===== src/rtl/fetch_pkg.sv =====
// Shared types and constants for the instruction fetch queue.
// The fetch_queue top also honours the FETCH_QUEUE_BYPASS_EN build macro.
package fetch_pkg;

    localparam int FETCH_WIDTH = 32;
    localparam logic [31:0] NOP_INSTR = 32'h00000013;

    typedef struct packed {
        logic [FETCH_WIDTH-1:0] pc;
        logic [31:0]            instr;
    } fetch_entry_t;

endpackage


===== src/rtl/fetch_queue_ptr.sv =====
// Wrap-bit pointer for the fetch queue; one extra MSB distinguishes full from empty.
module fetch_queue_ptr #(
    parameter int DEPTH = 4
) (
    input  logic                   clk,
    input  logic                   rst,
    input  logic                   clr,
    input  logic                   inc,
    output logic [$clog2(DEPTH):0] ptr
);

    localparam int PW = $clog2(DEPTH) + 1;

    // Natural overflow of the PW-bit register gives the modulo 2*DEPTH wrap.
    always_ff @(posedge clk or negedge rst) begin
        if (!rst) begin
            ptr <= '0;
        end else if (clr) begin
            ptr <= '0;
        end else if (inc) begin
            ptr <= ptr + PW'(1);
        end
    end

endmodule


===== src/rtl/fetch_queue.sv =====
// In-order instruction fetch buffer between imem and decode, flushed on redirect.
// Define FETCH_QUEUE_BYPASS_EN for a zero-latency path from fetch_* to dec_* when empty.
module fetch_queue
    import fetch_pkg::*;
#(
    parameter int WIDTH = 32,
    parameter int DEPTH = 4
) (
    input  logic                   clk,
    input  logic                   rst,
    input  logic                   fetch_valid,
    output logic                   fetch_ready,
    input  logic [WIDTH-1:0]       fetch_pc,
    input  logic [31:0]            fetch_instr,
    input  logic                   redirect,
    output logic                   dec_valid,
    input  logic                   dec_ready,
    output logic [WIDTH-1:0]       dec_pc,
    output logic [31:0]            dec_instr,
    output logic [$clog2(DEPTH):0] count
);

    localparam int AW = $clog2(DEPTH);

    logic [AW:0]      rd_ptr;
    logic [AW:0]      wr_ptr;
    logic [AW-1:0]    rd_idx;
    logic [AW-1:0]    wr_idx;
    logic             empty;
    logic             full;
    logic             push;
    logic             pop;
    logic             rd_inc;
    logic             wr_inc;
    logic [WIDTH-1:0] pc_mem    [DEPTH];
    logic [31:0]      instr_mem [DEPTH];

    assign rd_idx      = rd_ptr[AW-1:0];
    assign wr_idx      = wr_ptr[AW-1:0];
    assign empty       = (wr_ptr == rd_ptr);
    assign full        = (wr_ptr[AW] != rd_ptr[AW]) && (wr_idx == rd_idx);
    assign count       = wr_ptr - rd_ptr;
    assign fetch_ready = !full;

    assign push = fetch_valid && fetch_ready && !redirect;
    assign pop  = dec_valid && dec_ready;

`ifdef FETCH_QUEUE_BYPASS_EN
    logic bypass;

    // A bypassed entry that decode takes immediately never touches storage.
    assign bypass = empty && fetch_valid && !redirect;
    assign wr_inc = push && !(bypass && dec_ready);
    assign rd_inc = pop && !bypass;
`else
    assign wr_inc = push;
    assign rd_inc = pop;
`endif

    fetch_queue_ptr #(.DEPTH(DEPTH)) u_rd_ptr (
        .clk (clk),
        .rst (rst),
        .clr (redirect),
        .inc (rd_inc),
        .ptr (rd_ptr)
    );

    fetch_queue_ptr #(.DEPTH(DEPTH)) u_wr_ptr (
        .clk (clk),
        .rst (rst),
        .clr (redirect),
        .inc (wr_inc),
        .ptr (wr_ptr)
    );

    always_ff @(posedge clk or negedge rst) begin
        if (!rst) begin
            for (int i = 0; i < DEPTH; i++) begin
                pc_mem[i]    <= '0;
                instr_mem[i] <= '0;
            end
        end else if (wr_inc) begin
            pc_mem[wr_idx]    <= fetch_pc;
            instr_mem[wr_idx] <= fetch_instr;
        end
    end

    // Redirect masks the head so a wrong-path instruction can never be popped.
    always_comb begin
        dec_valid = 1'b0;
        dec_pc    = '0;
        dec_instr = NOP_INSTR;
        if (!redirect) begin
            if (!empty) begin
                dec_valid = 1'b1;
                dec_pc    = pc_mem[rd_idx];
                dec_instr = instr_mem[rd_idx];
            end
`ifdef FETCH_QUEUE_BYPASS_EN
            else if (bypass) begin
                dec_valid = 1'b1;
                dec_pc    = fetch_pc;
                dec_instr = fetch_instr;
            end
`endif
        end
    end

endmodule


===== config.mk =====
export PLATFORM = ihp-sg13g2
export DESIGN_NAME = fetch_queue
export DESIGN_NICKNAME = d
export VERILOG_FILES = /design/src/rtl/fetch_pkg.sv /design/src/rtl/fetch_queue_ptr.sv /design/src/rtl/fetch_queue.sv
export SDC_FILE = /design/constraint.sdc
export NUM_CORES = 1
export LEC_CHECK = 0
export BUFFER_PORTS_ARGS = -buffer_cell sg13g2_buf_4
export CAP_MARGIN = 10
export CORE_AREA = 20 20 321 324
export DETAILED_ROUTE_END_ITERATION = 10
export DIE_AREA = 0 0 341 344
export GPL_TIMING_DRIVEN = 0
export PLACE_DENSITY = 0.44
export SLEW_MARGIN = 10
export SYNTH_ARGS = -nofsm -noshare
export SYNTH_HDL_FRONTEND = slang
export SYNTH_SLANG_ARGS = --single-unit

===== constraint.sdc =====
create_clock -name clk -period 2.52 [get_ports clk]
set_input_delay 0.378 -clock clk [delete_from_list [all_inputs] [get_ports clk]]
set_output_delay 0.378 -clock clk [all_outputs]
set_load 0.005 [all_outputs]

# Word-level counts from Yosys, hierarchy flattened
# Cells that the tools add are included.
[word_totals]
regBits = 262
output_inout_bits = 69
input_bits = 69
[classes]
addsub = 3
n_eq_ne = 3
n_bitwise = 2
n_reduce_logical = 9
mux = 20
n_lt_le_gt_ge = 3
[ops]
columns = ["cell", "count"]
rows = [
  ["32-bit 2-to-1 mux", 9],
  ["128-bit bitwise mux", 2],
  ["32-bit binary-select mux with 2-bit select", 2],
  ["32-bit demux with 2-bit select", 1],
  ["3-bit 2-to-1 mux", 4],
  ["3-bit by 1-bit adder with 3-bit output, second input constant", 2],
  ["3-bit >= comparator, second input constant", 2],
  ["2-bit NOT with 3-bit output", 2],
  ["1-bit logical AND", 5],
  ["2-bit nonzero test", 2],
  ["3-bit == test", 1],
  ["3-bit by 1-bit < comparator with 1-bit output, second input constant", 1],
  ["3-bit subtractor", 1],
  ["2-bit == test", 1],
  ["1-bit logical NOT", 2],
  ["1-bit 2-to-1 mux", 2],
  ["1-bit inequality test", 1],
]

# Logic depth before layout (Yosys ltp)
# Gate-level depths: netlist of the first run.
[logic_depth]
ltp_word = 7
depth_mapped = 9
mapped_depth_nobuf = 5

# Cells and area by module
# A second synthesis of the first run with hierarchy kept.
[unflattened]
hier_cells = 737
hier_area_um2 = 22371.6
[modules_own_cells]
columns = ["mod", "cells_per_inst", "seq_area_each_um2", "instances", "area_per_inst_um2"]
rows = [
  ["fetch_queue", 715, 12541.1, 1, 21914.3],
  ["fetch_queue_ptr", 11, 147.0, 2, 228.6],
]

# Least setup slack after synthesis of the first run
# No wires, ideal clock.
[synth_path]
kind = "reg2out"
start = "reg u_rd_ptr.ptr[0]"
end = "out dec_instr[10]"
path_stages_with_launch = 5
setup_slack_ns = 1.131
path_buffers = 2
required_ns = 2.142
t_arrival_ns = 1.011
cell_sequence = "dfrbpq_1 -> buf_16 -> buf_1 -> mux4_1 -> and2_1"
[synth_via]
elab_chain_len = 6
elab_cells_between_ends = 7
cone_classes = "eq/ne (1); mux (5); bitwise (1)"
[synth_rtl]
columns = ["element", "line_no", "text"]
rows = [
  ["start: declaration", "fetch_queue_ptr.sv:9", "output logic [$clog2(DEPTH):0] ptr"],
  ["start signal: assignment", "fetch_queue_ptr.sv:21", "ptr <= ptr + PW'(1);"],
  ["2-bit NOT with 3-bit output (not written as such)", "fetch_queue.sv:97", "dec_instr = instr_mem[rd_idx];"],
  ["32-bit binary-select mux with 2-bit select", "fetch_queue.sv:97", ""],
  ["32-bit 2-to-1 mux (not written as such) (2 in a row)", "fetch_queue.sv:97", ""],
  ["32-bit 2-to-1 mux *", "fetch_queue.sv:94", "if (!empty) begin"],
  ["32-bit 2-to-1 mux *", "fetch_queue.sv:93", "if (!redirect) begin"],
  ["end: declaration", "fetch_queue.sv:19", "output logic [31:0] dec_instr,"],
]
# Mark *: on every way between the ends. The rest lies on a longest branch, timed or not. The select of a mux whose other input is x is not followed.

# Worst setup path after layout of the first run
[layout_path]
start = "reg u_rd_ptr.ptr[0]"
end = "out dec_pc[0]"
[layout_via]
elab_chain_len = 6
elab_cells_between_ends = 7
cone_classes = "eq/ne (1); mux (5); bitwise (1)"
[layout_rtl]
columns = ["element", "line_no", "text"]
rows = [
  ["2-bit NOT with 3-bit output (not written as such)", "fetch_queue.sv:96", "dec_pc = pc_mem[rd_idx];"],
  ["32-bit binary-select mux with 2-bit select", "fetch_queue.sv:96", ""],
  ["32-bit 2-to-1 mux (not written as such) (2 in a row)", "fetch_queue.sv:96", ""],
  ["32-bit 2-to-1 mux *", "fetch_queue.sv:94", ""],
  ["32-bit 2-to-1 mux *", "fetch_queue.sv:93", ""],
  ["end: declaration", "fetch_queue.sv:18", "output logic [WIDTH-1:0] dec_pc,"],
]
# Marked as above.

==> results_dict.tcl, run 1 <==
set metrics [dict create \
    number_of_buffers_inserted_during_clock_tree_synthesis 42 \
    die_w_um 341 \
    syn-num-nets 825 \
    cpMaxStageDelayCell "buf_1" \
    worst_hold_check_path_type "in -> reg" \
    drt-vias-per-instance 6.701 \
    yosys-mux-area-fraction_pct 31.85 \
    detail_route.first_pass.iterations 4 \
    post_layout_nonfiller_instances 1043 \
    final_layout_size_suffix_gt1_share_pct 24.16 \
    report.power.total_w 0.01313 \
    mappedNetlistArea_sq_um 22450 \
    antenna_found_initial 0 \
    pins_over_their_fanout_limit 0 \
    worst_hold_path_cell_count 2 \
    worstRegToRegCells 12 \
    ys_top_cells_by_count "dfrbpq_1 (262), mux2_1 (253), mux4_1 (64), and2_1 (61), buf_8 (20)" \
    grt.total_usage_pct 5.694 \
    area.growth.synth_to_final_pct 22.21 \
    dp_cells 993 \
    ys_seq_area_share_pct 57.18 \
    hold_buffer_count_at_cts 0 \
    grt_remaining_overflow 0 \
    crit_chain "buf_16, buf_4, buf_1, buf_1, mux4_1, and2_1, buf_4" \
    finalHoldWorstSlack_ps 224.2 \
    ys_ff_latch 262 \
    wirelength_um 50550 \
    hold_path_end "u_rd_ptr.ptr[0]" \
    grt_first_pass_wirelength_um 72810 \
    cap_viol_max_count 0 \
    number_of_sinks_handled_by_clock_tree_synthesis 262 \
    status "finished, final reports clean" \
    path_max_fanout 8 \
    tap-cell-count 0 \
    die_height_um 344 \
    synth-compound-area-share_pct 0.4850 \
    finalMaxSlewViolations 0 \
    synth.largest_area_cell "dfrbpq_1" \
    timing.final.crit_share_pct 90.82 \
    avgRoutedWirePerCell_um 48.47 \
    peakVddDrop_mv 12.85 \
    io-pin-count 138 \
    timing.fmax_mhz 436.9 \
    routability_congestion_estimate_from_global_placement 0.4948 \
    final_util_pct 30.57 \
    reg_to_reg_slack_setup_ps 270 \
    postLayoutCellArea_sq_um 27430 \
    port_buffers 136 \
    unrepaired_setup_endpoints_after_global_routing "no" \
    core_sq_um 89730 \
    cts_setup_buffers 0 \
    final.min_clock_period_ps 2289 \
    timing.critical_path.max_delay_family "buffers and inverters" \
    max-slew-margin-rel_pct 78.86 \
    fp_rows 79 \
    synth_cell_types 30 \
    worstReg2RegEnd "pc_mem[5]" \
    report.final.hold_viol_count 0 \
    floorplan.initialDensity_pct 25.02 \
    reg2reg_from "u_rd_ptr.ptr[1]" \
    worst_path_largest_cell_delay_ps 470 \
    cts_tree "done" \
    detailed_place_hpwl_um 37650 \
    first_global_vias 8377 \
    cellPowerDensity_nw_per_um2 478.7 \
    dieArea_sq_um 117300 \
    worstPathRequired_ps 2140 \
    antenna_violating_nets_post_route 0 \
    leakagePower_nw 4141 \
    htree_levels 3 \
    setup_viol 0 \
    yosysTopAreaCellShare_pct 57.18 \
    critPathCaptureType "output pin" \
    synth_xor_xnor_area_share_pct 0.3880 \
    final_nets 1106 \
    critical_path_source_type "flip-flop" \
    clk_path_buf_depth 3 \
    tightest_slew_ps 530.1 \
    via_count 6989 \
    syn-mean-instance-area_sq_um 29.69 \
    yosys_warnings 1 \
    synth_comb_area_leader "multiplexers" \
    worstPathArrival_ps 1910 \
    timing_worst_setup_path_type "reg -> out" \
    synth_top_cells_by_area "dfrbpq_1 (57%), mux2_1 (20%), mux4_1 (11%)" \
    syn-instance-count 756 \
    clock-skew-final_ps 10.87 \
    post-synth-top-count-cell "dfrbpq_1" \
    drc_errors 0 \
    clk_pin_slew_worst_paths_ps 30 \
    critPathBufInv 5 \
    ys_dominant_reg_cell "dfrbpq_1" \
    detail_route.iter0.violations 195 \
    clk_root_buffer_cell "buf_16" \
    hold_path_startpoint "redirect" \
    dpl-instance-area_sq_um 25150 \
    diodes 0 \
    grt_start_max_net_pins 9 \
    clk-insertion-delay-late_ps 280 \
    synth-simple-area-share_pct 3.880 \
]
report_power, final:
group          internal, W  total [W]  switching, W
clock network      0.00283    0.00421       0.00138
logic              0.00116    0.00173      0.000568
registers          0.00689    0.00720      0.000304
per-stage QoR:
step                      setup slack (ps)  TNS, ps
final                                231.3        0
after global routing                 11.88        0
after CTS                            37.12        0
after detailed placement            -285.4   -24160
after global placement               19.04        0
after floorplan                       1131        0
flip-flops by register name, indices dropped and copies added, names as in the netlist:
| name | flops |
|---|---|
| u_wr_ptr.ptr | 3 |
| instr_mem | 128 |
| u_rd_ptr.ptr | 3 |
| pc_mem | 128 |
layer usage:
layer | GRT usage (%) | up-vias | routed length (um)
Metal1 | - | 3622 | -
Metal2 | 12.98 | 3351 | 25850
Metal3 | 10.06 | 16 | 24570
Metal4 | 0 | 0 | 131
Metal5 | 0 | - | 0
cell families after synthesis:
kind of cell    after synthesis
mux                         323
flops                       262
simple gates                 91
buf+inv                      62
compound gates               12
xor+xnor                      6
worst max path at each step:
stage | from | slack, ps | endpoint | depth (start not counted)
after floorplan | u_rd_ptr.ptr[0] | 1130 | dec_instr[10] | 4
after global placement | rst | 20 | pc_mem[23] | 1
after detailed placement | u_rd_ptr.ptr[1] | -290 | instr_mem[66] | 11
after CTS | u_rd_ptr.ptr[1] | 40 | dec_pc[0] | 11
after global routing | u_rd_ptr.ptr[0] | 10 | dec_pc[21] | 12
final | u_rd_ptr.ptr[0] | 230 | dec_pc[0] | 7
cell usage in the layout (no fill, tap or decap):
cell	n
buf_16	64
buf_8	20
xnor2_1	4
nand2b_1	6
and3_1	2
buf_2	7
nand2_1	3
nor4_2	1
mux2_1	253
buf_4	147
nor2_1	3
inv_2	2
o21ai_1	5
mux2_2	6
buf_1	104
xor2_1	2
nor4_1	1
or3_1	2
inv_1	4
and2_1	60
dfrbpq_1	262
inv_8	1
or3_2	1
and2_2	2
a21oi_1	7
nand3_1	1
mux4_1	64
nand4_1	1
nor3_2	1
nand3b_1	3
nor2b_1	4
final cells by class:
cell class / instances / area (sq um)
Fill cell: 5619 / 62300
Sequential cell: 262 / 12840
Multi-Input combinational cell: 432 / 8217
Timing Repair Buffer: 237 / 2752
Clock buffer: 49 / 2223
Buffer: 56 / 1352
Inverter: 6 / 47.17
Clock inverter: 1 / 7.258
repair_timing:
action,4_1_cts,5_1_grt
endpoints found under the setup margin,200,28
gates resized for setup,11,6
pin swaps,0,0
Note: power is estimated with default switching activity, not from simulation.
==> run 2: changes to the inputs <==
==> constraint.sdc (replaced) <==
create_clock -name clk -period 2.3 [get_ports clk]
set_input_delay 0.345 -clock clk [delete_from_list [all_inputs] [get_ports clk]]
set_output_delay 0.345 -clock clk [all_outputs]
set_load 0.005 [all_outputs]
==> run 2 against run 1 <==
Routed wire length shrank 0.16%. Highest routed layer unchanged. Clock power grew 9.3%. Die area is the same. Non-clock buffer count grew 1. Sequential share of layout area shrank 0.093 points. Combinational power grew 9.8%. Via count shrank 0.17%. Largest power group unchanged. Cell count is essentially flat. First-iteration DRC count grew 6.2%.
==> results_dict.tcl, run 2 (synthesis gave the netlist of run 1 again) <==
set metrics [dict create \
    tap-cell-count 0 \
    routability_congestion_estimate_from_global_placement 0.4948 \
    port_buffers 136 \
    die_height_um 344 \
    worstPathArrival_ps 2280 \
    cpMaxStageDelayCell "buf_2" \
    worst_path_largest_cell_delay_ps 310 \
    finalMaxSlewViolations 0 \
    io-pin-count 138 \
    timing.final.crit_share_pct 92.44 \
    grt_remaining_overflow 0 \
    worstPathRequired_ps 2450 \
    metal3RoutedLength_um 24590 \
    peakVddDrop_mv 14.11 \
    detail_route.iter0.violations 207 \
    pins_over_their_fanout_limit 0 \
    worstRegToRegCells 12 \
    diodes 0 \
    clk_root_buffer_cell "buf_16" \
    most-common-layout-cells "dfrbpq_1 (262), mux2_1 (253), buf_4 (149), buf_1 (96)" \
    report.final.hold_viol_count 0 \
    top_regs "instr_mem (128), pc_mem (128)" \
    clock-skew-final_ps 10.98 \
    clk_pin_slew_worst_paths_ps 30 \
    first_global_vias 8376 \
    dieArea_sq_um 117300 \
    drt-metal2-wl_um 25820 \
    critical_path_source_type "flip-flop" \
    grt_first_pass_wirelength_um 72780 \
    clk_path_buf_depth 3 \
    timing_worst_setup_path_type "reg -> reg" \
    final_nets 1107 \
    worst_hold_path_cell_count 2 \
    fp_rows 79 \
    wl_metal4_um 53 \
    finalHoldWorstSlack_ps 190.9 \
    hold_path_end "u_rd_ptr.ptr[0]" \
    status "finished, final reports clean" \
    grt_start_max_net_pins 9 \
    drt-vias-per-instance 6.683 \
    critPathCaptureType "flip-flop" \
    die_w_um 341 \
    tightest_slew_ps 368.2 \
    via_count 6977 \
    avgRoutedWirePerCell_um 48.34 \
    critPathBufInv 8 \
    final.setup.tns_ps 0 \
    cap_viol_max_count 0 \
    htree_levels 3 \
    floorplan.initialDensity_pct 25.02 \
    drc_errors 0 \
    reg2reg_from "u_rd_ptr.ptr[1]" \
    timing.fmax_mhz 470.3 \
    reg_to_reg_slack_setup_ps 170 \
    crit_chain "buf_16, buf_4, xnor2_1, and3_1, buf_8, inv_8, and2_2, buf_16, buf_2, buf_16, buf_1, mux2_1" \
    clk-insertion-delay-late_ps 280 \
    detail_route.first_pass.iterations 4 \
    leakagePower_nw 4139 \
    max-slew-margin-rel_pct 85.31 \
    detailed_place_hpwl_um 37650 \
    antenna_found_initial 0 \
    number_of_buffers_inserted_during_clock_tree_synthesis 42 \
    final_layout_size_suffix_gt1_share_pct 25.19 \
    wirelength_um 50470 \
    cellPowerDensity_nw_per_um2 523.3 \
    hold_path_startpoint "redirect" \
    antenna_violating_nets_post_route 0 \
    unrepaired_setup_endpoints_after_global_routing "no" \
    core_sq_um 89730 \
    setup_viol 0 \
    worstReg2RegEnd "instr_mem[115]" \
    area.growth.synth_to_final_pct 22.45 \
    grt.total_usage_pct 5.690 \
    cpMostUsedCell "buf_16" \
    number_of_sinks_handled_by_clock_tree_synthesis 262 \
    final.min_clock_period_ps 2126 \
    worst_hold_check_path_type "in -> reg" \
    timing.critical_path.max_delay_family "buffers and inverters" \
    final_common_cell "dfrbpq_1" \
    cts_tree "done" \
    path_max_fanout 8 \
]
==> run 2: cell type report <==
type                       count  area (sq um)
buffer                        56          1352
clock buffer                  49          2223
clock inverter                 1         7.258
fill                        5620         62240
inverter                       6         47.17
multi-input combinational    432          8223
sequential                   262         12840
timing repair buffer         238          2801
==> run 2: power by group <==
part | total (W) | switching (W) | internal [W]
combinational | 0.00190 | 0.000624 | 0.00127
clock | 0.00460 | 0.00150 | 0.00310
sequential | 0.00788 | 0.000333 | 0.00755
==> run 2: worst reg2reg max path, delay by kind of cell (launching register included) <==
family | cells | stage delay (ps)
xor+xnor | 1 | 110
buf+inv | 8 | 1210
flops | 1 | 210
mux | 1 | 240
simple gates | 2 | 240
==> run 2: metrics by stage <==
| stage | utilization (%) | area (sq um) | setup WS (ps) | cells | power, W |
|---|---|---|---|---|---|
| final | 30.63 | 27490 | 173.9 | 1044 | 0.01438 |
| after global routing | 30.63 | 27490 | 13.61 | 1044 | 0.01488 |
| after CTS | 30.60 | 27460 | 11.22 | 1043 | 0.01451 |
| after detailed placement | 28.03 | 25150 | -505.4 | 993 | 0.009866 |
| after global placement | 27.22 | 24420 | -168.0 | 892 | 0.009809 |
| after floorplan | - | 22450 | 944.2 | 756 | 0.009102 |
==> run 2: what timing repair did <==
| action | in CTS | in global routing |
|---|---|---|
| endpoints found under the setup margin | 266 | 71 |
| pin swaps | 0 | 2 |
| setup buffers | 0 | 1 |
| gates resized for setup | 25 | 7 |
| hold buffers | 0 | 0 |
==> run 2: worst max path at each step <==
| stage | cells after the start | slack [ps] | start | to |
|---|---|---|---|---|
| after floorplan | 4 | 940 | u_rd_ptr.ptr[0] | dec_instr[10] |
| after global placement | 1 | -170 | rst | pc_mem[23] |
| after detailed placement | 11 | -510 | u_rd_ptr.ptr[1] | instr_mem[66] |
| after CTS | 7 | 10 | u_rd_ptr.ptr[0] | dec_instr[16] |
| after global routing | 12 | 10 | u_rd_ptr.ptr[0] | dec_pc[0] |
| final | 12 | 170 | u_rd_ptr.ptr[1] | instr_mem[115] |
==> run 2: per-layer routing <==
metal   share of wire, %  track usage [%]  up-vias
Metal5                 0                0        -
Metal4              0.11                0        0
Metal3                49            10.07       11
Metal2                51            12.95     3342
Metal1                 -                -     3624
